[config.mk]
export PLATFORM = ihp-sg13g2
export DESIGN_NAME = store_data_queue
export DESIGN_NICKNAME = d
export VERILOG_FILES = /design/src/rtl/core_pkg.sv /design/src/rtl/store_align.sv /design/src/rtl/store_data_queue.sv
export SDC_FILE = /design/constraint.sdc
export NUM_CORES = 1
export LEC_CHECK = 0
export ABC_AREA = 1
export ABC_CLOCK_PERIOD_IN_PS = 2880
export BUFFER_PORTS_ARGS = -buffer_cell sg13g2_buf_4
export CAP_MARGIN = 20
export CORE_MARGIN = 20
export CORE_UTILIZATION = 40
export CTS_BUF_LIST = sg13g2_buf_8 sg13g2_buf_16
export CTS_CLUSTER_SIZE = 7
export DETAILED_ROUTE_END_ITERATION = 8
export GPL_ROUTABILITY_DRIVEN = 0
export MAX_ROUTING_LAYER = Metal4
export PLACE_DENSITY_LB_ADDON = 0.25
export SLEW_MARGIN = 40
export SYNTH_ARGS = -nofsm -noshare
export SYNTH_HDL_FRONTEND = slang
export SYNTH_SLANG_ARGS = --single-unit
[constraint.sdc]
create_clock -name clk -period 2.88 [get_ports clk]
set_input_delay 0 -clock clk [delete_from_list [all_inputs] [get_ports clk]]
set_output_delay 0 -clock clk [all_outputs]
set_load 0.01 [all_outputs]
[src/rtl/core_pkg.sv]
// =============================================================================
// Module      : core_pkg
// Description : Shared store-data-queue sizing and entry record type.
// Revision    : 1.0 - initial release
// =============================================================================
`default_nettype none

package core_pkg;

    localparam int SDQ_ENTRIES = 8;
    localparam int SDQ_IDX_W   = $clog2(SDQ_ENTRIES);
    localparam int SDQ_PTR_W   = SDQ_IDX_W + 1;

    localparam logic [1:0] c_size_byte = 2'd0;
    localparam logic [1:0] c_size_half = 2'd1;
    localparam logic [1:0] c_size_word = 2'd2;

    typedef struct packed {
        logic        vld;
        logic        addr_vld;
        logic        committed;
        logic [31:0] addr;
        logic [31:0] data;
        logic [1:0]  size;
    } sdq_entry_t;

endpackage

`default_nettype wire

[src/rtl/store_align.sv]
// =============================================================================
// Module      : store_align
// Description : Byte-lane enables and data placement for a store write.
// Revision    : 1.0 - initial release
// =============================================================================
`default_nettype none

module store_align
    import core_pkg::*;
(
    input  logic [1:0]  addr_lo,
    input  logic [1:0]  size,
    input  logic [31:0] data_in,
    output logic [3:0]  be,
    output logic [31:0] data_out
);

    always_comb begin
        be = 4'b1111;
        case (size)
            c_size_byte: be = 4'b0001 << addr_lo;
            c_size_half: be = 4'b0011 << addr_lo;
            default:     be = 4'b1111;
        endcase
    end

    assign data_out = data_in << {addr_lo, 3'b000};

endmodule

`default_nettype wire

[src/rtl/store_data_queue.sv]
// =============================================================================
// Module      : store_data_queue
// Description : In-order store queue with dispatch/execute/commit/drain stages.
// Revision    : 1.0 - initial release
// =============================================================================
`default_nettype none

module store_data_queue
    import core_pkg::*;
(
    input  logic                 clk,
    input  logic                 rst,
    input  logic                 disp_vld,
    output logic                 disp_full,
    output logic [SDQ_IDX_W-1:0] disp_sdq_idx,
    output logic [SDQ_PTR_W-1:0] disp_sdq_marker,
    input  logic                 exec_vld,
    input  logic [SDQ_IDX_W-1:0] exec_sdq_idx,
    input  logic [31:0]          exec_addr,
    input  logic [31:0]          exec_data,
    input  logic [1:0]           exec_size,
    input  logic                 commit_vld,
    input  logic                 flush,
    output logic                 drain_vld,
    input  logic                 drain_rdy,
    output logic [31:0]          drain_addr,
    output logic [31:0]          drain_data,
    output logic [3:0]           drain_be,
    output logic [SDQ_PTR_W-1:0] sdq_head_marker
);

    sdq_entry_t           r_ent [SDQ_ENTRIES];
    logic [SDQ_PTR_W-1:0] r_head;
    logic [SDQ_PTR_W-1:0] r_cmt;
    logic [SDQ_PTR_W-1:0] r_tail;

    logic [SDQ_PTR_W-1:0] w_occ;
    logic [SDQ_PTR_W-1:0] w_cmt_next;
    logic [SDQ_PTR_W-1:0] w_flush_cnt;
    logic [SDQ_IDX_W-1:0] w_head_idx;
    logic [SDQ_IDX_W-1:0] w_cmt_idx;
    logic [SDQ_IDX_W-1:0] w_tail_idx;
    logic                 w_disp_fire;
    logic                 w_exec_fire;
    logic                 w_commit_fire;
    logic                 w_drain_fire;
    logic [SDQ_ENTRIES-1:0] w_flush_kill;
    sdq_entry_t           w_head_ent;

    assign w_head_idx = r_head[SDQ_IDX_W-1:0];
    assign w_cmt_idx  = r_cmt[SDQ_IDX_W-1:0];
    assign w_tail_idx = r_tail[SDQ_IDX_W-1:0];
    assign w_head_ent = r_ent[w_head_idx];

    assign w_occ     = r_tail - r_head;
    assign disp_full = (w_occ == SDQ_PTR_W'(SDQ_ENTRIES));

    assign disp_sdq_idx    = w_tail_idx;
    assign disp_sdq_marker = r_tail;
    assign sdq_head_marker = r_head;

    assign w_disp_fire = disp_vld && !disp_full && !flush;
    // Committed entries are frozen so a stalled drain keeps its outputs stable.
    assign w_exec_fire = exec_vld && !flush && r_ent[exec_sdq_idx].vld
                         && !r_ent[exec_sdq_idx].committed;
    assign w_commit_fire = commit_vld && (r_cmt != r_tail) && r_ent[w_cmt_idx].addr_vld;
    assign w_cmt_next    = w_commit_fire ? r_cmt + 1'b1 : r_cmt;
    assign w_flush_cnt   = r_tail - w_cmt_next;

    // An entry is squashed when its offset from the post-commit pointer lies inside the uncommitted span.
    always_comb begin
        w_flush_kill = '0;
        for (int i = 0; i < SDQ_ENTRIES; i++) begin
            w_flush_kill[i] = ({1'b0, SDQ_IDX_W'(i) - w_cmt_next[SDQ_IDX_W-1:0]} < w_flush_cnt);
        end
    end

    assign drain_vld    = w_head_ent.vld && w_head_ent.committed && w_head_ent.addr_vld;
    assign w_drain_fire = drain_vld && drain_rdy;
    assign drain_addr   = {w_head_ent.addr[31:2], 2'b00};

    store_align u_align (
        .addr_lo  (w_head_ent.addr[1:0]),
        .size     (w_head_ent.size),
        .data_in  (w_head_ent.data),
        .be       (drain_be),
        .data_out (drain_data)
    );

    always_ff @(posedge clk) begin
        if (rst) begin
            r_head <= '0;
            r_cmt  <= '0;
            r_tail <= '0;
            for (int i = 0; i < SDQ_ENTRIES; i++) begin
                r_ent[i] <= '0;
            end
        end else begin
            if (w_drain_fire) begin
                r_head <= r_head + 1'b1;
            end
            r_cmt <= w_cmt_next;
            if (flush) begin
                r_tail <= w_cmt_next;
            end else if (w_disp_fire) begin
                r_tail <= r_tail + 1'b1;
            end

            for (int i = 0; i < SDQ_ENTRIES; i++) begin
                if (w_drain_fire && (w_head_idx == SDQ_IDX_W'(i))) begin
                    r_ent[i].vld <= 1'b0;
                end
                if (w_disp_fire && (w_tail_idx == SDQ_IDX_W'(i))) begin
                    r_ent[i].vld       <= 1'b1;
                    r_ent[i].addr_vld  <= 1'b0;
                    r_ent[i].committed <= 1'b0;
                end
                if (w_exec_fire && (exec_sdq_idx == SDQ_IDX_W'(i))) begin
                    r_ent[i].addr     <= exec_addr;
                    r_ent[i].data     <= exec_data;
                    r_ent[i].size     <= exec_size;
                    r_ent[i].addr_vld <= 1'b1;
                end
                if (w_commit_fire && (w_cmt_idx == SDQ_IDX_W'(i))) begin
                    r_ent[i].committed <= 1'b1;
                end
                if (flush && w_flush_kill[i]) begin
                    r_ent[i].vld       <= 1'b0;
                    r_ent[i].addr_vld  <= 1'b0;
                    r_ent[i].committed <= 1'b0;
                end
            end
        end
    end

endmodule

`default_nettype wire

Yosys cells after proc, flatten, opt, wreduce, memory -nomap -nowiden
Memory sizes are Yosys's and may differ from the RTL's. A register that Yosys moved wholly into a read port is not among the register bits.
Cells that the tools add are included.

storage, ports and cells
  register bits = 12
  RAM bits = 552
  input bits = 76
  word-level logic and storage cells = 439
  memories kept = 1

memory list
  name   depth  bits a word  rd ports  clocked after memory_dff  write ports  line                    RTL
  r_ent  8      69           3         2                         8            store_data_queue.sv:32  sdq_entry_t r_ent [SDQ_ENTRIES];

operators by class
  $add $sub $neg = 13
  magnitude comparators = 8
  eq/ne operators = 31
  shift-type cells = 3
  muxes and demuxes = 225
  bitwise gates (word level) = 96
  reduce and logical (&&, ||, !) cells = 59

operators with widths
  cell                                                                    count
  32-bit 2-to-1 mux                                                       16
  1-bit 2-to-1 mux                                                        194
  1-bit OR                                                                96
  1-bit logical AND                                                       50
  3-bit equality test (second input constant)                             16
  3-bit by 4-bit < comparator with 1-bit output                           8
  32-bit by 5-bit left shift with 32-bit output                           1
  3-bit by 2-bit equality test with 1-bit output (second input constant)  8
  2-bit 2-to-1 mux                                                        8
  4-bit by 1-bit adder with 4-bit output (second input constant)          3
  3-bit by 1-bit equality test with 1-bit output (second input constant)  4
  3-bit logical NOT                                                       4
  4-bit 2-to-1 mux                                                        3
  3-bit subtractor (first input constant)                                 4
  3-bit 2-to-1 mux                                                        3
  4-bit case mux with 2 select lines                                      1
  4-bit subtractor                                                        2
  1-bit by 3-bit subtractor with 3-bit output (first input constant)      2
  2-bit by 3-bit subtractor with 3-bit output (first input constant)      2
  4-bit equality test (second input constant)                             1
  4-bit inequality test                                                   1
  1-bit by 2-bit left shift with 4-bit output (first input constant)      1
  2-bit by 2-bit left shift with 4-bit output (first input constant)      1
  1-bit logical NOT                                                       3
  3 further kinds                                                         3

Logic depth before layout (Yosys ltp)
Gate-level depths: netlist of run 1.

  depth after elaboration = 12
  depth in mapped cells = 23
  gate-level depth less buffers = 20

Hierarchy
Synthesis of run 1 repeated with hierarchy kept, for this count alone.

unflattened totals
  cells, all modules = 3315
  area total of the unflattened synthesis = 51218.4 µm²

by module, submodules not included
  module            instances  cells an instance  area an instance (µm²)  seq. area each (µm²)
  store_data_queue  1          3170               49779.6                 27776.6
  store_align       1          145                1438.8                  0.0

Least setup slack after synthesis of run 1
No wires, ideal clock.

  path type = register -> register
  start = register r_tail[0] (netlist: disp_sdq_marker[0])
  end = memory r_ent[2][67] (netlist bit)
  setup time = 123 ps
  data arrival time = 1613 ps
  path slack = 1144 ps
  stages on the path, launching flop included = 21
  path buffers = 3
  clock period less this slack = 1736 ps
  cell sequence = dfrbpq_1 > buf_4 > xnor2_1 > nand2_1 > nor2_1 > nor2b_2 > nand3_1 > buf_4 > inv_2 > nand2_2 > nand3_1 > buf_2 > a21oi_2 > nand2_2 > nand2_2 > xnor2_1 > nor2_2 > nand2_2 > nand2_2 > nand2_2 > nand2_2

RTL lines
  item                    line                     RTL
  from (decl)             store_data_queue.sv:35   logic [SDQ_PTR_W-1:0] r_tail;
  from (signal assigned)  store_data_queue.sv:104  r_tail <= w_cmt_next;
  from (signal assigned)  store_data_queue.sv:106  r_tail <= r_tail + 1'b1;
  to (decl)               store_data_queue.sv:32

==> impl_results.md, run 1 <==
- CTS Buf Count: 98
- Antenna violation net count after detailed routing: 0
- Antenna violations before repair: 0
- Number of endpoints with negative hold slack in the final report: 0
- Proportion of netlist area held by the largest area contributor: between 50% and 60%
- Count of input and output buffers: roughly 150
- Nets@finish: approximately 4300
- Yosys synthesis warning count: 1
- Crit share post-route: just over 90%
- Core Region: about 130000 sq um
- Pin count of the biggest net entering global routing: 17
- GR Layer Usage Metal3: 15.9%
- Most frequent cell on the critical path: sg13g2_buf_1
- Number of sinks on the clock net: 567
- Synth Flop Type: sg13g2_dfrbpq_1
- WP buf/inv: 10
- First-pass GRT wire length: between 150000 and 200000 um
- Via count of the routed design: ~24000
- Count of maximum capacitance violations: 0
- Global routing's busiest layer: Metal2
- Kind of critical path: flip-flop to output port
- Placement Setup Slack: between 400 and 500 ps
- Dominant cell type by area after synthesis: sg13g2_dfrbpq_1
- I/O pin count: about 160
- Count of unresolved DRC violations after routing: 0
- Failing checks: fanout limit
- CP Launch Type: flip-flop
- Stages on the worst setup path: 14
- Worst min-delay path class: primary input to flip-flop
- Biggest cell delay along the critical path: 230 ps
- Leak Pwr: about 4200 nW
- Number of cells on the worst reg-to-reg path: 11
- Internal Pwr Total: 16.5 mW
- Number of placement rows: between 90 and 100
- Cells along the critical path: inv_1 -> buf_2 -> buf_1 -> buf_1 -> buf_1 -> buf_1 -> buf_1 -> buf_1 -> buf_1 -> a21oi_1 -> o21ai_1 -> o21ai_1 -> mux2_1 -> buf_4
- Sequential fraction of the synthesis area: between 50% and 60%
- Count of state elements after synthesis: approximately 570
- Fill cell count: ~7000
- Worst-case clock buffer depth: 3
- Gr usage total: around an eighth
- CTS tree: done
- Power density of the placed cells: 307 nW/um^2
- Max stage delay cell, worst path: sg13g2_dfrbpq_1
- Setup violation total in the final timing report: 0
- RSZ-0062 raised after global routing: no
- Maximum fanout count along the critical path: 8
- Per-cell routed wire length: around 28 um
- Ant. Diodes: 0
- Maximum vdd drop: about 7.6 mV
- Max H-tree Level: 4
- Tap Cells: 0
- Aggregate routed wire length: between 100000 and 150000 um
- Internal reg-to-reg setup slack: roughly 600 ps
- Worst setup path endpoint: drain_addr[12]
- Global-route Metal4 utilization: 0.0806%
- Initial Utilization: between 40% and 50%
- Gate count after technology mapping: approximately 3300
- Die Footprint: about 160000 sq um
- Data required, critical path: roughly 2900 ps
- Synthesized area divided by synthesized cell count: 15.4 sq um
- Transition at the pin with the smallest max-transition slack: roughly 500 ps
- Post-synthesis cell type count: 33
- Number of global-route vias before repair: between 20000 and 25000
- Maximum clock frequency: between 0.3 and 0.4 GHz
- Total Negative Setup Slacks: 0 ps
- Worst r2r dst: r_ent[1][13]
- Clock Pin Slew Worst Setup and Hold Paths: roughly 20 ps
- Die extent in y: around 400 um
- Combinational fraction of design power: 2.6%
- Outcome: finished, violations left
- Die width: between 300 and 400 um
- Starting DRC count in detailed routing: around 1000
- Max-fanout violation count: 1
- Part of the total power dissipated in sequential elements: a little over half
- Skew-Pair Late Insertion Delay: between 300 and 400 ps
- Post-synthesis cell area: between 50000 and 60000 sq um
- Skew final: just over 9 ps
- Flip-flop and latch area: approximately 28000 sq um
- Multi-input combinational cell area: slightly below 20000 sq um
- Worst slew slack as a fraction of its limit: between 70% and 80%
- Proportion of total power due to net switching: between 10% and 20%
- DP Wirelength: 90200 um
- Metal2 demand-to-capacity share in global routing: a little under a quarter
- Number of detailed-route iterations in the first pass: 5
- Startpoint of the most critical register-to-register path: r_ent[7][68]
- Data arrival, critical path: 2640 ps
- Via-per-instance ratio: about 5.7
- Psw: about 3 mW
- Synthesis-to-layout area growth: 25.3%
- Final Max Tran Viols: 0
- Fraction of layout cells with a size suffix above 1: 7.63%
- Cell chosen for the clock root: sg13g2_buf_16
- Final worst slack: ~240 ps
- Clock network fraction of design power: a little over two fifths
- Final period demand of the worst path: approximately 2600 ps
- Top area cells in the synthesized netlist: sg13g2_dfrbpq_1 55%, sg13g2_o21ai_1 16%, sg13g2_nand2_1 8.6%
- Total grt overflow: 0
- Kind of cell adding the most delay to the critical path: buffers and inverters
- Capturing element type of the critical path: output port
power groups by stage:
stage	Sequential [mW]	Clock, mW	Combinational (mW)
final	10.7	8.31	0.504
after global routing	10.7	8.66	0.562
after CTS	10.7	8.35	0.496
after detailed placement	10.8	0	0.435
after global placement	10.8	0	0.435
after floorplan	10.8	0	0.253
repair_timing:
item                       4_1_cts  5_1_grt
setup endpoints to repair        0        5
setup buffers                    0        0
gates resized for setup          0        1
hold buffers                    69        0
hold endpoints to repair       483        0
registers in the layout, summed over array words and instances (netlist names), named ones only:
register	flops
r_ent	552
disp_sdq_marker	4
r_cmt	4
sdq_head_marker	4
worst min path at each step:
stage                          from                 end  slack (ps)  cells after the start
after floorplan           drain_rdy           flip-flop         160                      2
after global placement        flush  disp_sdq_marker[2]         220                      3
after detailed placement      flush  disp_sdq_marker[2]         230                      3
after CTS                  disp_vld  disp_sdq_marker[0]           1                      5
after global routing       disp_vld  disp_sdq_marker[0]          10                      5
final                      disp_vld  disp_sdq_marker[0]          50                      5
through the flow:
| step | cells | instance area [sq um] | power, mW | util [%] | hold WS, ps |
|---|---|---|---|---|---|
| floorplan | 3852 | 54800 | 11.0 | - | 160 |
| global placement | 4080 | 57300 | 11.2 | 45.8 | 222 |
| detailed placement | 4080 | 57300 | 11.2 | 45.8 | 231 |
| CTS | 4262 | 63500 | 19.5 | 50.8 | 1.39 |
| global route | 4262 | 63500 | 19.9 | 50.8 | 11.2 |
| finish | 4262 | 63500 | 19.5 | 50.8 | 48.1 |
synthesized netlist by cell type, drive strengths merged (12+ instances only):
cell type,count
nand2b,69
xnor2,14
a21oi,218
nor2,178
mux2,44
o21ai,878
nor2b,33
buf,261
dfrbpq,567
inv,253
nand2,628
a22oi,12
nand3,75
cell type report:
| cell class | count | area share, % |
|---|---|---|
| tie | 569 | 6.50 |
| timing repair buffer | 558 | 9.13 |
| inverter | 253 | 2.21 |
| multi-input combinational | 2202 | 30.4 |
| sequential | 567 | 43.7 |
| clock buffer | 113 | 8.07 |
per-layer routing:
layer / wire length (um) / share of wire, % / vias up
Metal1: - / - / 12700
Metal2: 62100 / 52 / 11300
Metal5: 0 / 0 / -
Metal4: 2740 / 2.3 / 0
Metal3: 53600 / 45 / 394
cell usage in the layout, fill, tap and decap left out:
cell                  instances
sg13g2_dfrbpq_1             567
sg13g2_nand3_1               75
sg13g2_nor3_1                 8
sg13g2_xnor2_1               14
sg13g2_tiehi                567
sg13g2_buf_1                330
sg13g2_nand2_1              600
sg13g2_a21oi_2                4
sg13g2_nor2_2                10
sg13g2_buf_2                  5
sg13g2_mux2_1                44
sg13g2_inv_1                243
sg13g2_dlygate4sd3_1         69
sg13g2_or2_1                  3
sg13g2_buf_16               113
sg13g2_and3_1                 2
sg13g2_inv_2                  7
sg13g2_inv_4                  3
sg13g2_nor2_1               168
sg13g2_a221oi_1               4
sg13g2_buf_4                154
sg13g2_nor2b_1               32
sg13g2_o21ai_1              878
sg13g2_xor2_1                 3
sg13g2_nand2_2               28
sg13g2_nor2b_2                1
sg13g2_nand2b_1              69
sg13g2_a21o_1                10
sg13g2_nor4_1                 4
sg13g2_a21oi_1              214
sg13g2_tielo                  2
sg13g2_a22oi_1               12
sg13g2_nand4_1               11
sg13g2_and2_1                 8
cells by family (layout without fill, tap and decap cells):
kind of cell	count (synthesis)	count (layout)	share of synthesized area, %
and+or+nand+nor	1019	1019	15.7
muxes	44	44	1.57
buffers and inverters	514	924	7.14
xor gates and xnor gates	17	17	0.487
DFF	567	567	54.8
AOI/OAI and AO/OA	1122	1122	20.3
other	2	569	0.0286
worst min-delay path, stage by stage:
cell	delay, ps
sg13g2_buf_4	60
sg13g2_nand2b_1	60
sg13g2_nor2_1	60
sg13g2_o21ai_1	110
sg13g2_o21ai_1	60
No activity file was read; power rests on OpenSTA's default activity.
==> inputs of run 2 (changes only) <==
- ABC_AREA: 1 -> 0
==> run 2 against run 1 <==
  * The flow still finishes with violations (fanout limit)
  * Die area increased by 4.9%
  * Count of clock-buffer cells in the layout unchanged
  * Final area increased by 4.3%
  * Sequential cell count unchanged
  * Clock skew increased by 14 ps
  * Area after synthesis increased by 5.4%
  * Clock power about the same
  * Final cell count decreased by 5.1%
  * Fmax increased by 6.7%
  * Via count decreased by 5.9%
  * Sequential power about the same
  * Critical path depth decreased by 5
  * Critical path type unchanged
  * Largest cell class unchanged
==> impl_results.md, run 2 <==
- Kind of critical path: flip-flop to output port (unchanged)
- Final Max Tran Viols: 0 (unchanged)
- Proportion of netlist area held by the largest area contributor: 52.0% (was 54.8%)
- Setup violation total in the final timing report: 0 (unchanged)
- Antenna violations before repair: 0 (unchanged)
- Aggregate routed wire length: 109000 um (was 118000 um)
- Transition at the pin with the smallest max-transition slack: 581 ps (was 502 ps)
- Final std cell area, no fill: 66300 sq um (was 63500 sq um)
- Clock Pin Slew Worst Setup and Hold Paths: 30 ps (was 20 ps)
- Number of buffers added for setup after CTS: 0 (unchanged)
- Antenna violation net count after detailed routing: 0 (unchanged)
- Max H-tree Level: 4 (unchanged)
- Multi-input combinational cell area: 22900 sq um (was 19300 sq um)
- Synth top cells by count: 1106 x sg13g2_nand2_1, 576 x sg13g2_o21ai_1, 567 x sg13g2_dfrbpq_1 (was 878 x sg13g2_o21ai_1, 600 x sg13g2_nand2_1, 567 x sg13g2_dfrbpq_1)
- Count of state elements after synthesis: 567 (unchanged)
- Final worst slack: 404 ps (was 238 ps)
- Commonest cells after routing, fill and taps aside: 1106 x sg13g2_nand2_1, 576 x sg13g2_o21ai_1, 567 x sg13g2_dfrbpq_1, 567 x sg13g2_tiehi, 328 x sg13g2_buf_1 (was 878 x sg13g2_o21ai_1, 600 x sg13g2_nand2_1, 567 x sg13g2_dfrbpq_1, 567 x sg13g2_tiehi, 330 x sg13g2_buf_1)
- Most common library cell in the layout ignoring fill and taps: sg13g2_nand2_1 (was sg13g2_o21ai_1)
- Max-fanout violation count: 1 (unchanged)
- Number of global-route vias before repair: 23700 (was 24800)
- Cell chosen for the clock root: sg13g2_buf_16 (unchanged)
- Number of detailed-route iterations in the first pass: 5 (unchanged)
- Synthesis-to-layout area growth: 24.0% (was 25.3%)
- Final period demand of the worst path: 2480 ps (was 2640 ps)
- Maximum fanout count along the critical path: 8 (unchanged)
- Number of endpoints with negative hold slack in the final report: 0 (unchanged)
- Leak Pwr: 4450 nW (was 4210 nW)
- Core Region: 131000 sq um (was 125000 sq um)
- CP Launch Type: flip-flop (unchanged)
- Total Negative Setup Slacks: 0 ps (unchanged)
- Via count of the routed design: 22900 (was 24400)
- RSZ-0062 raised after global routing: no (unchanged)
- First-pass GRT wire length: 166000 um (was 177000 um)
- Pin count of the biggest net entering global routing: 17 (unchanged)
- Synth Flop Type: sg13g2_dfrbpq_1 (unchanged)
- Post-synthesis cell type count: 36 (was 33)
- Maximum vdd drop: 16.0 mV (was 7.60 mV)
- Post-synthesis cell area: 53500 sq um (was 50700 sq um)
- Number of placement rows: 95 (was 93)
- Number of sinks on the clock net: 567 (unchanged)
- Synthesized area divided by synthesized cell count: 17.2 sq um (was 15.4 sq um)
- Maximum clock frequency: 0.404 GHz (was 0.379 GHz)
- Capturing element type of the critical path: output port (unchanged)
- Skew final: 23.0 ps (was 9.10 ps)
- Data arrival, critical path: 2480 ps (was 2640 ps)
- Gate count after technology mapping: 3112 (was 3285)
- CTS tree: done (unchanged)
- Count of unresolved DRC violations after routing: 0 (unchanged)
- Placement Setup Slack: 544 ps (was 412 ps)
- Power density of the placed cells: 294 nW/um^2 (was 307 nW/um^2)
- Starting DRC count in detailed routing: 930 (was 1034)
- Initial Utilization: 40.7% (was 40.5%)
- Skew-Pair Late Insertion Delay: 360 ps (was 350 ps)
- Per-cell routed wire length: 27.0 um (was 27.8 um)
- Power after layout: 19.5 mW (about the same)
- Worst-case clock buffer depth: 3 (unchanged)
- Dominant cell type by area after synthesis: sg13g2_dfrbpq_1 (unchanged)
- Yosys synthesis warning count: 1 (unchanged)
- Worst slew slack as a fraction of its limit: 76.8% (was 80.0%)
- Nets@finish: 4106 (was 4325)
- Die Footprint: 164000 sq um (was 157000 sq um)
- Flip-flop and latch area: 27800 sq um (unchanged)
- Fraction of layout cells with a size suffix above 1: 7.69% (was 7.63%)
- DP Wirelength: 82600 um (was 90200 um)
- Ant. Diodes: 0 (unchanged)
- Top area cells in the synthesized netlist: sg13g2_dfrbpq_1 52%, sg13g2_nand2_1 15%, sg13g2_o21ai_1 9.8% (was sg13g2_dfrbpq_1 55%, sg13g2_o21ai_1 16%, sg13g2_nand2_1 8.6%)
- I/O pin count: 157 (unchanged)
- Die extent in y: 406 um (was 396 um)
- Outcome: finished, violations left (unchanged)
- Most used standard cell by instance count after synthesis: sg13g2_nand2_1 (was sg13g2_o21ai_1)
- Number of gates resized after cts: 0 (unchanged)
- Gr usage total: 11.8% (was 13.3%)
- Count of input and output buffers: 154 (unchanged)
- Worst min-delay path class: primary input to flip-flop (unchanged)
- Die width: 406 um (was 396 um)
- Data required, critical path: 2880 ps (about the same)
- Sequential fraction of the synthesis area: 52.0% (was 54.8%)
- Crit share post-route: 86.0% (was 91.7%)
- CTS Buf Count: 98 (unchanged)
- Number of flip-flops under the largest register name: 552 (unchanged)
- Tap Cells: 0 (unchanged)
- Count of maximum capacitance violations: 0 (unchanged)
- Via-per-instance ratio: 5.67 (was 5.71)
- Total grt overflow: 0 (unchanged)
- Register with the most flip-flops: r_ent (unchanged)
- Standard cell area after detailed placement: 59900 sq um (was 57300 sq um)
- Fill cell count: 7321 (was 7161)
- Failing checks: fanout limit (unchanged)
-- run 2: changes by cell type in the layout (fill, tap and decap cells not counted), moves of 17 or more --
cell             previous run  this run
sg13g2_mux4_1               0       136
sg13g2_nand2_2             28         0
sg13g2_o21ai_1            878       576
sg13g2_and2_1               8        25
sg13g2_inv_1              243        19
sg13g2_nand2b_1            69        15
sg13g2_mux2_1              44        94
sg13g2_a21oi_1            214        30
sg13g2_nand2_1            600      1106
sg13g2_nand3_1             75        31
sg13g2_buf_2                5        26
sg13g2_nor2_1             168        48
-- run 2: final timing paths --
kind | start | endpoint | slack (ps) | cells past startpoint
setup / recovery | flip-flop | drain_data[24] | 400 | 9
hold / removal | disp_vld | disp_sdq_marker[0] | 100 | 6
setup reg to reg | r_cmt[1] | r_ent[2][66] | 490 | 10
hold reg to reg | r_ent[6][43] | r_ent[6][43] | 290 | 2
-- run 2: cells by family (layout without fill, tap and decap cells) --
| logic type | Yosys count | count (layout) | synth area share, % |
|---|---|---|---|
| and+or+nand+nor | 1295 | 1295 | 18.3 |
| buffers and inverters | 362 | 726 | 5.25 |
| muxes | 233 | 233 | 13.0 |
| xor gates and xnor gates | 25 | 25 | 0.679 |
| AOI/OAI and AO/OA | 628 | 628 | 10.8 |
| DFF | 567 | 567 | 52.0 |
| other | 2 | 569 | 0.0272 |
-- run 2: per-layer routing --
metal	global-route usage (%)	vias up	routed length, um
Metal1	-	12300	-
Metal2	20.6	10300	57500
Metal3	14.1	336	49300
Metal4	0.0508	0	2180
Metal5	-	-	0
-- run 2: final cells by class --
type / count / area share, %
Timing Repair Buffer: 593 / 9.46
Clock buffer: 113 / 7.74
Inverter: 20 / 0.172
Multi-Input combinational cell: 2181 / 34.5
Tie cell: 569 / 6.23
Sequential cell: 567 / 41.9
-- run 2: per-stage QoR --
step,hold slack [ps],utilization (%),std cells
global placement,192,45.7,3855
detailed placement,193,45.7,3855
CTS,18.5,50.5,4043
global route,91.4,50.5,4043
floorplan,173,-,3679
finish,105,50.5,4043
-- run 2: power breakdown --
group	switching (mW)	internal, mW
sequential	0.00973	10.7
clock	2.60	5.68
combinational	0.308	0.166
-- run 2: timing repair --
| action | CTS | global route |
|---|---|---|
| hold endpoints to repair | 542 | 0 |
| setup endpoints to repair | 0 | 0 |
| hold buffers | 75 | 0 |
-- run 2: worst max-delay path, stage by stage, from the launching register on --
cell and delay [ps]:
sg13g2_dfrbpq_1 210, sg13g2_buf_1 270, sg13g2_buf_2 270, sg13g2_buf_1 360, sg13g2_mux4_1 330, sg13g2_mux2_1 200
sg13g2_mux2_1 190, sg13g2_nand2_1 60, sg13g2_o21ai_1 120, sg13g2_buf_4 120
==> inputs of run 3 (changes only) <==
- CELL_PAD_IN_SITES_DETAIL_PLACEMENT: unset -> 0
- CELL_PAD_IN_SITES_GLOBAL_PLACEMENT: unset -> 1
==> run 3 against run 2 <==
  * Sequential cell count did not move
  * Via count fell by 0.85%
  * Sequential power barely moved
  * Routed wire length rose by 1.8%
  * Critical path depth fell by 3
  * Clock skew rose by 3.5 ps
  * Worst hold slack got worse by 12 ps
  * Critical endpoint is now drain_addr[29]
  * Fmax rose by 2.7%
  * The run still ends with fanout limit unresolved
  * Global-route usage rose by 0.20 points
  * First-iteration DRC count rose by 2.5%
==> impl_results.md, run 3 (synthesis gave the netlist of run 2 again) <==
- Max H-tree Level: 4 (unchanged)
- I/O pin count: 157 (unchanged)
- Kind of critical path: flip-flop to output port (unchanged)
- Final core utilization: 50.6% (was 50.5%)
- Register with the most flip-flops: r_ent (unchanged)
- Worst slew slack as a fraction of its limit: 79.8% (was 76.8%)
- Count of unresolved DRC violations after routing: 0 (unchanged)
- Nets@finish: 4122 (was 4106)
- Final Max Tran Viols: 0 (unchanged)
- Worst min-delay path class: primary input to flip-flop (unchanged)
- CTS Buf Count: 98 (unchanged)
- Antenna violation net count after detailed routing: 0 (unchanged)
- Gr usage total: 12.0% (was 11.8%)
- Failing checks: fanout limit (unchanged)
- Skew final: 26.4 ps (was 23.0 ps)
- Count of input and output buffers: 154 (unchanged)
- Data required, critical path: 2880 ps (about the same)
- Ant. Diodes: 0 (unchanged)
- Max-fanout violation count: 1 (unchanged)
- Via-per-instance ratio: 5.60 (was 5.67)
- Crit share post-route: 83.7% (was 86.0%)
- Number of flip-flops under the largest register name: 552 (unchanged)
- Non-filler instance count after layout: 4059 (was 4043)
- Part of the total power dissipated in sequential elements: 54.9% (was 55.0%)
- Die Footprint: 164000 sq um (unchanged)
- Combinational fraction of design power: 2.5% (was 2.4%)
- Psw: 2.95 mW (was 2.92 mW)
- Core Region: 131000 sq um (unchanged)
- Die width: 406 um (unchanged)
- Maximum vdd drop: 8.58 mV (was 16.0 mV)
- Synthesis-to-layout area growth: 24.3% (was 24.0%)
- Maximum clock frequency: 0.415 GHz (was 0.404 GHz)
- Final worst slack: 469 ps (was 404 ps)
- Number of global-route vias before repair: 23800 (was 23700)
- Total length of routed Metal3 wires: 48800 um (was 49300 um)
- Count of maximum capacitance violations: 0 (unchanged)
- Number of endpoints with negative hold slack in the final report: 0 (unchanged)
- Cell chosen for the clock root: sg13g2_buf_16 (unchanged)
- Skew-Pair Late Insertion Delay: 360 ps (about the same)
- First-pass GRT wire length: 168000 um (was 166000 um)
- Total grt overflow: 0 (unchanged)
- Standard cell area after detailed placement: 60100 sq um (was 59900 sq um)
- Number of buffers added for setup after CTS: 0 (unchanged)
- Number of detailed-route iterations in the first pass: 4 (was 5)
- Setup violation total in the final timing report: 0 (unchanged)
- Fill cell count: 7338 (was 7321)
- Starting DRC count in detailed routing: 953 (was 930)
- Per-cell routed wire length: 27.3 um (was 27.0 um)
- Minimum hold slack: 92.7 ps (was 105 ps)
- RSZ-0062 raised after global routing: no (unchanged)
- Tap Cells: 0 (unchanged)
- Internal Pwr Total: 16.6 mW (about the same)
- Outcome: finished, violations left (unchanged)
- CP Launch Type: flip-flop (unchanged)
- Commonest cells after routing, fill and taps aside: 1106 x sg13g2_nand2_1, 576 x sg13g2_o21ai_1, 567 x sg13g2_dfrbpq_1, 567 x sg13g2_tiehi, 334 x sg13g2_buf_1 (was 1106 x sg13g2_nand2_1, 576 x sg13g2_o21ai_1, 567 x sg13g2_dfrbpq_1, 567 x sg13g2_tiehi, 328 x sg13g2_buf_1)
- Hold depth: 6 (unchanged)
- Fraction of layout cells with a size suffix above 1: 8.01% (was 7.69%)
- Leak Pwr: 4440 nW (was 4450 nW)
- Proportion of total power due to net switching: 15.1% (was 15.0%)
- Placement Setup Slack: 559 ps (was 544 ps)
- CTS tree: done (unchanged)
- Clock Pin Slew Worst Setup and Hold Paths: 20 ps (was 30 ps)
- Maximum fanout count along the critical path: 8 (unchanged)
- Final std cell area, no fill: 66400 sq um (was 66300 sq um)
- Antenna violations before repair: 0 (unchanged)
- Pin count of the biggest net entering global routing: 17 (unchanged)
- Initial Utilization: 40.7% (unchanged)
- Clock network fraction of design power: 42.6% (about the same)
- Via count of the routed design: 22700 (was 22900)
- Die extent in y: 406 um (unchanged)
- Total Negative Setup Slacks: 0 ps (unchanged)
- Most common library cell in the layout ignoring fill and taps: sg13g2_nand2_1 (unchanged)
- Placed cell count: 3875 (was 3855)
- Worst-case clock buffer depth: 3 (unchanged)
- Capturing element type of the critical path: output port (unchanged)
- Power density of the placed cells: 294 nW/um^2 (about the same)
- Metal2 wire length: 60200 um (was 57500 um)
- Number of sinks on the clock net: 567 (unchanged)
- Aggregate routed wire length: 111000 um (was 109000 um)
- Routed wl Metal4: 1960 um (was 2180 um)
- Data arrival, critical path: 2410 ps (was 2480 ps)
- Transition at the pin with the smallest max-transition slack: 507 ps (was 581 ps)
- DP Wirelength: 84100 um (was 82600 um)
- Number of placement rows: 95 (unchanged)
- Number of cells on the worst reg-to-reg path: 11 (was 10)
- Power after layout: 19.5 mW (about the same)
- Final period demand of the worst path: 2410 ps (was 2480 ps)
## run 3: changes by cell type in the layout (fill, tap and decap cells not counted), sizes merged
cell and change:
buf +20, dlygate4sd3 -4
## run 3: timing repair
action                                  CTS  global route
gates resized for setup                   0             0
hold buffers                             71             0
endpoints found under the setup margin    0             0
endpoints found under the hold margin   537             0
## run 3: per-layer routing
metal / share of wire [%] / GRT usage, % / vias to the layer above
Metal4: 1.8 / 0.223 / 0
Metal1: - / - / 12300
Metal2: 54 / 21.0 / 10100
Metal5: 0 / - / -
Metal3: 44 / 14.1 / 238
## run 3: power groups by stage
| stage | sequential (mW) | clock (mW) | combinational, mW |
|---|---|---|---|
| after global routing | 10.7 | 8.72 | 0.539 |
| after global placement | 10.8 | 0 | 0.413 |
| after CTS | 10.7 | 8.42 | 0.476 |
| final | 10.7 | 8.31 | 0.482 |
| after floorplan | 10.8 | 0 | 0.270 |
| after detailed placement | 10.8 | 0 | 0.409 |
## run 3: path summary, 6_finish.rpt
check | start | endpoint | slack (ps)
setup / recovery | flip-flop | drain_addr[29] | 470
hold / removal | exec_sdq_idx[2] | r_ent[4][67] | 90
setup reg to reg | r_cmt[1] | r_ent[6][66] | 510
hold reg to reg | r_ent[4][16] | r_ent[4][16] | 290
## run 3: final cells by class
type,instances,area [sq um],share of cell area (%)
Timing Repair Buffer,609,6420,9.67
Inverter,20,114,0.172
Tie cell,569,4130,6.22
Clock buffer,113,5130,7.72
Multi-Input combinational cell,2181,22900,34.4
Sequential cell,567,27800,41.8
## run 3: worst max-delay path, stage by stage, from the launching register on
cell	delay [ps]
sg13g2_dfrbpq_1	420
sg13g2_buf_2	270
sg13g2_buf_1	360
sg13g2_buf_1	440
sg13g2_mux4_1	330
sg13g2_mux2_1	150
sg13g2_buf_4	90
